==> src/rtl/spi_sevenseg_mux.sv <==
// Serial slave with a bank of seven-segment digit registers that are scanned
// onto a time-multiplexed display.
// Frames are 16 bits, MSB first: [15:14] cmd, [13:11] addr, [10:8] ignored,
// [7:0] payload. A frame commits on the edge that samples its 16th bit.
// There is no valid/ready handshake: ss low qualifies each mosi bit on every
// sclk rising edge. frame_done (and frame_err for a bad address) pulses for
// exactly one cycle after the commit edge.
module spi_sevenseg_mux #(
  parameter int NUM_DIGITS     = 4,
  parameter int SCAN_DIV       = 1024,
  parameter bit SEG_ACTIVE_LOW = 1'b0
) (
  input  logic                  sclk,
  input  logic                  rst_n,
  input  logic                  ss,
  input  logic                  mosi,
  output logic [7:0]            seg,
  output logic [NUM_DIGITS-1:0] dig_en,
  output logic                  frame_done,
  output logic                  frame_err
);

  localparam int CNT_W = (SCAN_DIV > 1) ? $clog2(SCAN_DIV) : 1;
  localparam int IDX_W = (NUM_DIGITS > 1) ? $clog2(NUM_DIGITS) : 1;
  localparam logic [7:0]            SEG_POL = SEG_ACTIVE_LOW ? 8'hFF : 8'h00;
  localparam logic [NUM_DIGITS-1:0] DIG_POL = SEG_ACTIVE_LOW ? '1 : '0;

  // Hex nibble to {g,f,e,d,c,b,a}
  function automatic logic [6:0] hex7(input logic [3:0] n);
    case (n)
      4'h0: hex7 = 7'h3F;  4'h1: hex7 = 7'h06;  4'h2: hex7 = 7'h5B;  4'h3: hex7 = 7'h4F;
      4'h4: hex7 = 7'h66;  4'h5: hex7 = 7'h6D;  4'h6: hex7 = 7'h7D;  4'h7: hex7 = 7'h07;
      4'h8: hex7 = 7'h7F;  4'h9: hex7 = 7'h6F;  4'hA: hex7 = 7'h77;  4'hB: hex7 = 7'h7C;
      4'hC: hex7 = 7'h39;  4'hD: hex7 = 7'h5E;  4'hE: hex7 = 7'h79;  default: hex7 = 7'h71;
    endcase
  endfunction

  logic [4:0]       bit_cnt_q, bit_cnt_d;
  logic [14:0]      shift_q, shift_d;
  logic [7:0]       digits_q [NUM_DIGITS];
  logic [7:0]       digits_d [NUM_DIGITS];
  logic             blank_q, blank_d;
  logic [CNT_W-1:0] scan_cnt_q, scan_cnt_d;
  logic [IDX_W-1:0] scan_idx_q, scan_idx_d;
  logic [7:0]            seg_q, seg_d;
  logic [NUM_DIGITS-1:0] dig_en_q, dig_en_d;
  logic             frame_done_q, frame_err_q;
  logic             commit, err_d;

  // The completed frame is {shift_q, mosi}; fields are taken from it directly
  logic [1:0] cmd;
  logic [2:0] addr;
  logic [7:0] payload;
  logic       addr_ok;
  logic [7:0] wr_val;

  assign cmd     = shift_q[14:13];
  assign addr    = shift_q[12:10];
  assign payload = {shift_q[6:0], mosi};
  assign addr_ok = ({1'b0, addr} < 4'(NUM_DIGITS));
  assign wr_val  = cmd[0] ? payload : {payload[7], hex7(payload[3:0])};

  // Bit counter and shift register; counter saturates at 16 until ss rises
  always_comb begin
    bit_cnt_d = bit_cnt_q;
    shift_d   = shift_q;
    commit    = 1'b0;
    if (ss) begin
      bit_cnt_d = 5'd0;
    end else if (bit_cnt_q < 5'd16) begin
      shift_d   = {shift_q[13:0], mosi};
      bit_cnt_d = bit_cnt_q + 5'd1;
      commit    = (bit_cnt_q == 5'd15);
    end
  end

  // Command decode applied on the commit edge
  always_comb begin
    for (int i = 0; i < NUM_DIGITS; i++) digits_d[i] = digits_q[i];
    blank_d = blank_q;
    err_d   = 1'b0;
    if (commit) begin
      case (cmd)
        2'b00, 2'b01: begin
          if (addr_ok) begin
            for (int i = 0; i < NUM_DIGITS; i++)
              if (addr == 3'(i)) digits_d[i] = wr_val;
          end else begin
            err_d = 1'b1;
          end
        end
        2'b10:   for (int i = 0; i < NUM_DIGITS; i++) digits_d[i] = 8'h00;
        default: blank_d = payload[0];
      endcase
    end
  end

  // Free-running scan counter and digit index, plus next output values
  always_comb begin
    scan_cnt_d = scan_cnt_q + CNT_W'(1);
    scan_idx_d = scan_idx_q;
    if (scan_cnt_q == CNT_W'(SCAN_DIV - 1)) begin
      scan_cnt_d = '0;
      scan_idx_d = (scan_idx_q == IDX_W'(NUM_DIGITS - 1)) ? '0 : scan_idx_q + IDX_W'(1);
    end
    seg_d    = blank_q ? 8'h00 : digits_q[scan_idx_q];
    dig_en_d = blank_q ? '0 : (NUM_DIGITS'(1) << scan_idx_q);
  end

  // Receive path and digit bank state
  always_ff @(posedge sclk or negedge rst_n) begin
    if (!rst_n) begin
      bit_cnt_q    <= 5'd0;
      shift_q      <= 15'd0;
      blank_q      <= 1'b0;
      frame_done_q <= 1'b0;
      frame_err_q  <= 1'b0;
      for (int i = 0; i < NUM_DIGITS; i++) digits_q[i] <= 8'h00;
    end else begin
      bit_cnt_q    <= bit_cnt_d;
      shift_q      <= shift_d;
      blank_q      <= blank_d;
      frame_done_q <= commit;
      frame_err_q  <= err_d;
      for (int i = 0; i < NUM_DIGITS; i++) digits_q[i] <= digits_d[i];
    end
  end

  // Scan state and polarity-adjusted output registers
  always_ff @(posedge sclk or negedge rst_n) begin
    if (!rst_n) begin
      scan_cnt_q <= '0;
      scan_idx_q <= '0;
      seg_q      <= SEG_POL;
      dig_en_q   <= NUM_DIGITS'(1) ^ DIG_POL;
    end else begin
      scan_cnt_q <= scan_cnt_d;
      scan_idx_q <= scan_idx_d;
      seg_q      <= seg_d ^ SEG_POL;
      dig_en_q   <= dig_en_d ^ DIG_POL;
    end
  end

  assign seg        = seg_q;
  assign dig_en     = dig_en_q;
  assign frame_done = frame_done_q;
  assign frame_err  = frame_err_q;

endmodule

==> config.mk <==
export PLATFORM = ihp-sg13g2
export DESIGN_NAME = spi_sevenseg_mux
export DESIGN_NICKNAME = d
export VERILOG_FILES = /design/src/rtl/spi_sevenseg_mux.sv
export SDC_FILE = /design/constraint.sdc
export NUM_CORES = 1
export LEC_CHECK = 0
export ABC_AREA = 1
export BUFFER_PORTS_ARGS = -buffer_cell sg13g2_buf_2
export CAP_MARGIN = 20
export CORE_UTILIZATION = 50
export CTS_CLUSTER_SIZE = 8
export DETAILED_ROUTE_END_ITERATION = 10
export PLACE_DENSITY = 0.7
export SLEW_MARGIN = 20
export SYNTH_ARGS = -nofsm -noshare
export SYNTH_HDL_FRONTEND = slang
export SYNTH_SLANG_ARGS = --single-unit
==> constraint.sdc <==
create_clock -name sclk -period 2.65 [get_ports sclk]
set_input_delay 0.1325 -clock sclk [delete_from_list [all_inputs] [get_ports sclk]]
set_output_delay 0.1325 -clock sclk [all_outputs]
set_load 0.02 [all_outputs]
==> qor.yml, run 1 <==
status: "finished, violations left"
violations: "fanout limit"
die_area_um2: 21800
synth_cells: 380
grt_pass1_wl_mm: 14.8
place_congestion: 0.455
ir_drop_mv: 6.27
nWellTaps: 0
p_leak_nw: 367
fin_skew_ns: 0.00525
finalHoldViolCount: 0
fp.dieW_um: 148
cp.arrival_ns: 1.58
rsz0062_at_grt: "no"
wl_per_cell_um: 20.1
drc: 0
root_buffer: "buf_4"
cp-end-kind: "register"
cts_resized: 0
drv_fanout: 1
syn_avg_cell_area_um2: 16.7
report.power.total_mw: 2.60
fin_cells: 437
path_max_fanout: 8
crit_type: "in2reg"
routed_wl_mm: 8.79
period_share: 0.520
core_area_um2: 12300
viasPerCell: 5.83
hp-class: "in2reg"
final_cell_mix: "83 x nand2_1, 79 x dfrbpq_1, 50 x o21ai_1, 48 x inv_1, 40 x nor2_1"
fin_nets: 442
power_density_nw_per_um2: 368
ys_top_cells_by_area: "dfrbpq_1 61%, nand2_1 9.5%, o21ai_1 7.2%, nor2_1 4.6%, inv_1 4.0%"
design_area_um2: 7060
clk_pin_slew_worst_paths_ns: 0.03
postPlaceCellArea_um2: 6650
initial_core_util: 0.515
clock_latency_ns: 0.33
firstDrtPassIters: 6
synth_seq_cells: 79
path_cells: "dlygate4sd3_1 > buf_2 > nor2_1 > buf_1 > buf_1 > buf_1 > buf_1 > nand2_1 > o21ai_1"
period_minus_slack_ns: 1.38
hold_slack_ns: 0.0365
ys_seq_area_frac: 0.610
ys_warn_count: 1
diodes: 0
antenna_found_initial: 0
area_growth_pct: 11.4
grt_pass1_vias: 2585
rows: 29
worstMarginPinSlew_ns: 0.326
maxCapViolCount: 0
htreeDepth: 4
clk_path_buf_depth: 2
cp_data_required_time_ns: 2.85
mostFrequentLayoutCell: "nand2_1"
finalWorstSetupSlack_ns: 1.27
dp_hpwl_mm: 6.58
vias: 2546
dpl.cell_count: 418
grt_max_degree: 17
pin_count: 18
pre_cts_ws_ns: 1.34
setup-violations-final: 0
crit_top_cell: "buf_1"
cts.sinks: 79
grt_use_total: 0.0603
synth_top_area_frac: 0.610
dieHeight_um: 148
io_buffers: 17
fmaxAchievable_ghz: 0.726
startpoint_type: "input pin"
drtAntennaViolNets: 0
grt-ovfl-total: 0
post-synth-top-area-cell: "dfrbpq_1"
synth_nets: 384
slew_headroom: 0.870
drive_above_1_share: 0.108
cp_slowest_stage_delay_ns: 0.36
drt_iter0_drc: 108
numCtsBuffers: 17
fin_util: 0.574
synth_area_um2: 6340
cpMaxStageDelayCell: "dlygate4sd3_1"
setup_tns_ns: 0
cts_tree: "built"
yosysUniqueCellTypes: 23
drv_slew: 0
-- cell families (layout without fill, tap and decap cells) --
group                     Yosys count  in the layout  synth area share
AOI/OAI and AO/OA                  75             75             0.115
xor gates and xnor gates            7              7            0.0160
buffers and inverters              58            115            0.0552
DFF                                79             79             0.610
muxes                               2              2           0.00572
and+or+nand+nor                   159            159             0.198
-- layout make-up --
cell class              count  area [µm²]
fillers                   659        5250
flip-flops and latches     79        3870
multi-input cells         243        2120
clock buffers              17         392
repair buffers             45         367
inverters                  52         307
clock inverters             1        5.44
-- worst paths after layout --
path                               startpoint  cells after the start  slack [ns]       endpoint
worst max-delay path                       ss                      9        1.27     shift_q[0]
worst min-delay path                     mosi                      3        0.04     shift_q[0]
worst max register to register   bit_cnt_q[4]                      7        1.32     shift_q[0]
worst min register to register  scan_cnt_q[1]                      1        0.28  scan_cnt_q[1]
max in group asynchronous               rst_n                      4        1.90   digits_q[18]
min in group asynchronous               rst_n                      2        0.17   digits_q[10]
-- synthesized netlist by cell type --
master	number
nand2_2	5
mux2_1	2
inv_1	47
nor2b_2	1
nor2b_1	3
a22oi_1	2
a21oi_1	15
nand2b_1	3
dfrbpq_1	79
inv_2	1
xnor2_1	4
nand2_1	83
nor4_1	1
inv_4	4
o21ai_1	50
xor2_1	3
nor2_1	40
nand4_1	5
buf_1	6
nor3_2	2
nor3_1	3
nand3_1	13
a221oi_1	8
-- layer usage --
metal / up-vias / wire length (µm) / track usage
Metal5: - / 0 / 0
Metal4: 0 / 120 / 0
Metal3: 22 / 3800 / 0.0926
Metal2: 1112 / 4870 / 0.156
Metal1: 1412 / - / -
-- state kept, by name, indices dropped and copies added, names as in the netlist --
signal      count
scan_idx_q      2
blank_q         1
dig_en          4
shift_q        15
seg             8
bit_cnt_q       5
scan_cnt_q     10
frame_err       1
digits_q       32
frame_done      1
-- where the power goes --
part / internal [mW] / switching [mW]
clock network: 0.455 / 0.291
registers: 1.65 / 0.0278
logic: 0.0543 / 0.123
total: 2.16 / 0.441
-- critical path: cells and delay by family --
kind	cells	cell delay [ns]
simple gates	2	0.24
buf+inv	6	1.16
compound gates	1	0.05
-- repair_timing --
| item | CTS | global route |
|---|---|---|
| hold buffers | 1 | 0 |
| setup buffers | 0 | 0 |
| hold endpoints to repair | 2 | 0 |
| setup endpoints to repair | 0 | 0 |
Power figures use the tool's default switching activity.
==> inputs of run 2 (changes only) <==
--- a/config.mk
+++ b/config.mk
@@ -5,7 +5,7 @@
 export SDC_FILE = /design/constraint.sdc
 export NUM_CORES = 1
 export LEC_CHECK = 0
-export ABC_AREA = 1
+export ABC_AREA = 0
 export BUFFER_PORTS_ARGS = -buffer_cell sg13g2_buf_2
 export CAP_MARGIN = 20
 export CORE_UTILIZATION = 50
==> constraint.sdc (replaced) <==
create_clock -name sclk -period 1.4 [get_ports sclk]
set_input_delay 0.07 -clock sclk [delete_from_list [all_inputs] [get_ports sclk]]
set_output_delay 0.07 -clock sclk [all_outputs]
set_load 0.02 [all_outputs]
==> qor.yml, run 2 <==
status: "finished, violations left"
violations: "fanout limit"
area_growth_pct: 10.8
drc: 0  # unchanged
ys_top_cells_by_area: "dfrbpq_1 60%, mux2_1 10%, mux4_1 4.7%, o21ai_1 3.2%, xnor2_1 2.2%"
wl_per_cell_um: 24.8  # +23%
fmaxAchievable_ghz: 0.864
vias: 2235  # -12%
setup-violations-final: 0  # unchanged
syn_avg_cell_area_um2: 21.8  # +30%
drtAntennaViolNets: 0  # unchanged
reg_top3: "digits_q: 32 flops, shift_q: 15 flops, scan_cnt_q: 10 flops"
fin_nets: 359  # -19%
largest_reg_flops: 32  # unchanged
synth_most_common_cell: "dfrbpq_1"
grt_use_total: 0.0581  # -0.00224
synth_nets: 302  # -21%
crit_type: "reg2reg"
initial_core_util: 0.523  # +0.00732
pin_count: 18  # unchanged
routed_wl_mm: 8.78  # about the same
cp-end-kind: "register"
drv_slew: 0  # unchanged
path_cells: "and4_2 > nand2_2 > nor2_2 > mux2_1"
cts_resized: 0  # unchanged
io_buffers: 17  # unchanged
period_share: 0.827
die_area_um2: 22200  # +1.7%
setup_tns_ns: 0  # unchanged
synth_cells: 298  # -22%
root_buffer: "buf_4"
clock_latency_ns: 0.33  # about the same
ys_warn_count: 1  # unchanged
firstDrtPassIters: 6  # unchanged
ys.flop_type: "dfrbpq_1"
synth_mux_area_frac: 0.148  # +0.142
ir_drop_mv: 8.56  # +37%
post-synth-top-area-cell: "dfrbpq_1"
report.power.total_mw: 5.22  # +100%
largest_register: "digits_q"
clk_path_buf_depth: 2  # unchanged
final_cell_mix: "79 x dfrbpq_1, 36 x mux2_1, 29 x buf_1, 23 x o21ai_1"
maxCapViolCount: 0  # unchanged
nWellTaps: 0  # unchanged
grt_max_degree: 17  # unchanged
numCtsBuffers: 17  # unchanged
cpMaxStageDelayCell: "nor2_2"
synth-xor-area-share: 0.0358  # +0.0198
slew_headroom: 0.850  # -0.0205
internal-power_mw: 4.28  # +99%
swShare: 0.180  # +0.0102
cts.sinks: 79  # unchanged
synth_seq_cells: 79  # unchanged
startpoint_type: "register"
finalHoldViolCount: 0  # unchanged
core_area_um2: 12400  # +0.86%
p_comb_frac: 0.104  # +0.036
mostFrequentLayoutCell: "dfrbpq_1"
synth-simple-area-share: 0.118  # -0.0802
power_frac_clock: 0.270  # -0.017
p_switching_mw: 0.940  # +110%
postPlaceCellArea_um2: 6740  # +1.4%
path_max_fanout: 8  # unchanged
period_minus_slack_ns: 1.16
worstMarginPinSlew_ns: 0.377  # +0.0515 ns
synth_comb_area_leader: "multiplexers"
grt_pass1_vias: 2352  # -9.0%
ys_seq_area_frac: 0.597  # -0.0136
dieHeight_um: 149  # +0.87%
fp.dieW_um: 149  # +0.87%
hold_slack_ns: 0.269  # +0.232 ns
viasPerCell: 6.31  # +8.4%
synth_common_cells: "79 x dfrbpq_1, 36 x mux2_1, 23 x o21ai_1"
synth_top_area_frac: 0.597  # -0.0136
drv_fanout: 1  # unchanged
power_frac_seq: 0.626  # -0.018
synth_compound_area_frac: 0.0640  # -0.0507
design_area_um2: 7190  # +1.8%
cp_data_required_time_ns: 1.61  # -1.24 ns
diodes: 0  # unchanged
drt_iter0_drc: 166  # +54%
place_congestion: 0.457  # +0.53%
cts_tree: "built"
drive_above_1_share: 0.127  # +0.0196
htreeDepth: 4  # unchanged
power_density_nw_per_um2: 726  # +98%
cts_setup_buffers: 0  # unchanged
dp_hpwl_mm: 6.52  # -0.91%
grt-ovfl-total: 0  # unchanged
rows: 29  # unchanged
cp_slowest_stage_delay_ns: 0.23  # -0.13 ns
hp-class: "in2reg"
p_leak_nw: 372  # +1.3%
grt_pass1_wl_mm: 14.3  # -3.3%
clk_pin_slew_worst_paths_ns: 0.03  # about the same
yosysUniqueCellTypes: 32  # +39%
fin_skew_ns: 0.00614  # +0.000895 ns
antenna_found_initial: 0  # unchanged
synth_area_um2: 6490  # +2.3%
rsz0062_at_grt: "no"
cp.arrival_ns: 1.37  # -0.21 ns
## run 2: cell types whose count changed after synthesis, sizes merged, moves of 6 or more
cell,delta
nand3,-7
nor2b,+9
mux2,+34
xnor2,+6
a221oi,-6
nand2,-73
nand2b,+7
nor2,-19
o21ai,-27
buf,+8
a21oi,-8
inv,-35
mux4,+8
## run 2: layout make-up
class                   count  area, µm²
fillers                   621       5230
flip-flops and latches     79       3870
multi-input cells         188       2370
repair buffers             52        452
clock buffers              17        392
inverters                  17       98.0
clock inverters             1       5.44
## run 2: worst max-delay path, delay by kind of cell (launching register included)
kind / cells / cell delay (ns)
multiplexers: 1 / 0.21
AND/OR/NAND/NOR: 3 / 0.61
flip-flops: 1 / 0.21
## run 2: cell families (layout without fill, tap and decap cells)
kind of cell / after synthesis / in the layout
mux: 44 / 44
xor+xnor: 16 / 16
flops: 79 / 79
simple gates: 86 / 86
buf+inv: 31 / 87
compound gates: 42 / 42
## run 2: timing repair
item | 4_1_cts | 5_1_grt
hold buffers | 3 | 0
hold endpoints to repair | 9 | 0
setup endpoints to repair | 0 | 0
## run 2: through the flow
step | setup slack [ns] | instances | util
6_report | 0.242 | 354 | 0.579
5_1_grt | 0.152 | 354 | 0.579
4_1_cts | 0.230 | 354 | 0.579
3_5_place_dp | 0.233 | 333 | 0.543
3_3_place_gp | 0.262 | 333 | 0.543
2_1_floorplan | 0.401 | 298 | -
## run 2: worst paths after layout
check	slack [ns]	start	cells after the start	end
max	0.24	bit_cnt_q[1]	4	digits_q[26]
min in group asynchronous	0.34	rst_n	2	scan_cnt_q[8]
min reg2reg	0.28	shift_q[9]	2	shift_q[10]
min	0.27	ss	3	bit_cnt_q[2]
max in group asynchronous	0.59	rst_n	4	seg[6]
max reg2reg	0.24	bit_cnt_q[1]	4	digits_q[26]
## run 2: power by group through the flow
stage	logic (mW)	registers (mW)	clock network [mW]
after floorplan	0.393	3.27	0
after CTS	0.541	3.27	1.45
after global routing	0.598	3.28	1.53
final	0.541	3.27	1.41
after global placement	0.521	3.30	0
after detailed placement	0.531	3.30	0
## run 2: per-layer routing
layer / vias up / global-route usage / wire [µm]
Metal4: 0 / 0 / 111
Metal5: - / 0 / 0
Metal3: 17 / 0.0951 / 4040
Metal1: 1217 / - / -
Metal2: 1001 / 0.142 / 4630
==> inputs of run 3 (changes only) <==
==> constraint.sdc (replaced) <==
create_clock -name sclk -period 1.1 [get_ports sclk]
set_input_delay 0.055 -clock sclk [delete_from_list [all_inputs] [get_ports sclk]]
set_output_delay 0.055 -clock sclk [all_outputs]
set_load 0.02 [all_outputs]
==> qor.yml, run 3 (synthesized netlist as in run 2, its figures left out) <==
grt_use_total: 0.0620  # +0.00395
clk_path_buf_depth: 2  # unchanged
root_buffer: "buf_4"
cp-end-kind: "register"
grt_pass1_vias: 2542  # +8.1%
min_to: "bit_cnt_q[4]"
worstMarginPinSlew_ns: 0.292  # -0.0855 ns
hold_depth: 3  # unchanged
nWellTaps: 0  # unchanged
core_area_um2: 12400  # unchanged
crit_buf_inv: 0  # unchanged
fin_skew_ns: 0.00318  # -0.00296 ns
path_cells: "or2_1 > mux2_1 > a221oi_1 > o21ai_1"
firstDrtPassIters: 4  # -2
mostFrequentLayoutCell: "dfrbpq_1"
power_density_nw_per_um2: 907  # +25%
grt-ovfl-total: 0  # unchanged
cts_tree: "built"
fmaxAchievable_ghz: 0.979  # +13%
viasPerCell: 6.26  # -0.83%
numCtsBuffers: 17  # unchanged
startpoint_type: "register"
r2r_start: "shift_q[1]"
initial_core_util: 0.523  # unchanged
reg2reg_depth: 4  # unchanged
dr_wl_metal4_um: 180  # +62%
drtAntennaViolNets: 0  # unchanged
ir_drop_mv: 6.31  # -26%
grt_max_degree: 17  # unchanged
fin_nets: 376  # +4.7%
cp_data_required_time_ns: 1.31  # -0.30 ns
wl_metal2_mm: 4.86  # +4.9%
drive_above_1_share: 0.159  # +0.0319
wl_metal3_mm: 4.22  # +4.4%
routed_wl_mm: 9.26  # +5.4%
period_share: 0.929  # +0.102
path_delay_family: "compound AO/OA/AOI/OAI gates"
pin_count: 18  # unchanged
cts.sinks: 79  # unchanged
maxCapViolCount: 0  # unchanged
place_congestion: 0.452  # -1.0%
final_cell_mix: "78 x dfrbpq_1, 36 x mux2_1, 33 x buf_1, 27 x buf_2, 23 x o21ai_1"
largest_register: "digits_q"
drv_slew: 0  # unchanged
hp-class: "in2reg"
hold_start: "ss"
r2r_slack_ns: 0.08  # -0.16 ns
p_leak_nw: 363  # -2.4%
vias: 2323  # +3.9%
r2r_end: "digits_q[16]"
cp_slowest_stage_delay_ns: 0.27  # +0.04 ns
drc: 0  # unchanged
reg_top3: "digits_q: 32 flops, shift_q: 15 flops, scan_cnt_q: 10 flops"
diodes: 0  # unchanged
period_minus_slack_ns: 1.02  # -0.136 ns
setup-violations-final: 0  # unchanged
drt_iter0_drc: 144  # -13%
rows: 29  # unchanged
cp.arrival_ns: 1.23  # -0.14 ns
clock_latency_ns: 0.34  # about the same
hold_slack_ns: 0.255  # -0.0143 ns
wl_per_cell_um: 25.0  # +0.60%
antenna_found_initial: 0  # unchanged
finalHoldViolCount: 0  # unchanged
io_buffers: 17  # unchanged
area_growth_pct: 14.1
path_max_fanout: 8  # unchanged
htreeDepth: 4  # unchanged
dp_hpwl_mm: 6.68  # +2.5%
largest_reg_flops: 32  # unchanged
dieHeight_um: 149  # unchanged
cpMaxStageDelayCell: "a221oi_1"
setup_tns_ns: 0  # unchanged
crit_type: "reg2reg"
grt_pass1_wl_mm: 15.2  # +6.4%
slew_headroom: 0.884  # +0.0341
drv_fanout: 1  # unchanged
status: "finished, violations left"
fp.dieW_um: 149  # unchanged
die_area_um2: 22200  # unchanged
violations: "fanout limit"
clk_pin_slew_worst_paths_ns: 0.03  # about the same
run 3: cell types whose count changed in the layout (fill, tap and decap cells not counted):
cell,delta
buf_4,-1
dfrbpq_2,+1
buf_2,+9
buf_1,+4
dfrbpq_1,-1
buf_8,+5
run 3: layout make-up:
type                            count  area (µm²)
Clock buffer                       17         392
Clock inverter                      1        5.44
Fill cell                         604        5010
Inverter                           17        98.0
Multi-Input combinational cell    188        2370
Sequential cell                    79        3870
Timing Repair Buffer               69         666
run 3: worst max-delay path by stage:
| stage | from | end | slack (ns) | cells after the start |
|---|---|---|---|---|
| after floorplan | bit_cnt_q[1] | digits_q[19] | 0.10 | 4 |
| after global placement | bit_cnt_q[2] | digits_q[19] | -0.009 | 4 |
| after detailed placement | bit_cnt_q[2] | digits_q[17] | -0.02 | 4 |
| after CTS | shift_q[0] | digits_q[17] | 0.03 | 5 |
| after global routing | shift_q[14] | digits_q[25] | -0.004 | 6 |
| final | shift_q[1] | digits_q[16] | 0.08 | 4 |
run 3: timing repair:
action                                 in CTS  in global routing
pin swaps                                   2                  4
setup endpoints to repair                  12                 25
hold buffers                                3                  0
endpoints found under the hold margin       9                  0
setup buffers                               2                  4
resized for setup                           0                  4
run 3: worst reg2reg max path: stages (launching register included):
cell and delay [ns]:
dfrbpq_1 0.24, or2_1 0.14, mux2_1 0.12, a221oi_1 0.27, o21ai_1 0.12
run 3: stage by stage:
step           std cells  setup slack, ns  area (µm²)  power, mW   util
4_1_cts              367           0.0340        7350       6.71  0.592
5_1_grt              371         -0.00430        7400       6.97  0.596
6_report             371           0.0783        7400       6.72  0.596
3_5_place_dp         344          -0.0231        6850       4.89  0.552
3_3_place_gp         344         -0.00934        6850       4.88  0.552
2_1_floorplan        298            0.101        6490       4.67      -
run 3: layer usage:
layer | vias up | part of all wire | GRT usage
Metal5 | - | 0.00032 | 0
Metal4 | 2 | 0.019 | 0.00228
Metal3 | 31 | 0.46 | 0.101
Metal2 | 1039 | 0.52 | 0.151
Metal1 | 1251 | - | -
run 3: power breakdown:
part | total, mW | switching (mW) | internal, mW
Combinational | 0.747 | 0.410 | 0.337
Clock | 1.81 | 0.709 | 1.10
Sequential | 4.16 | 0.0943 | 4.07
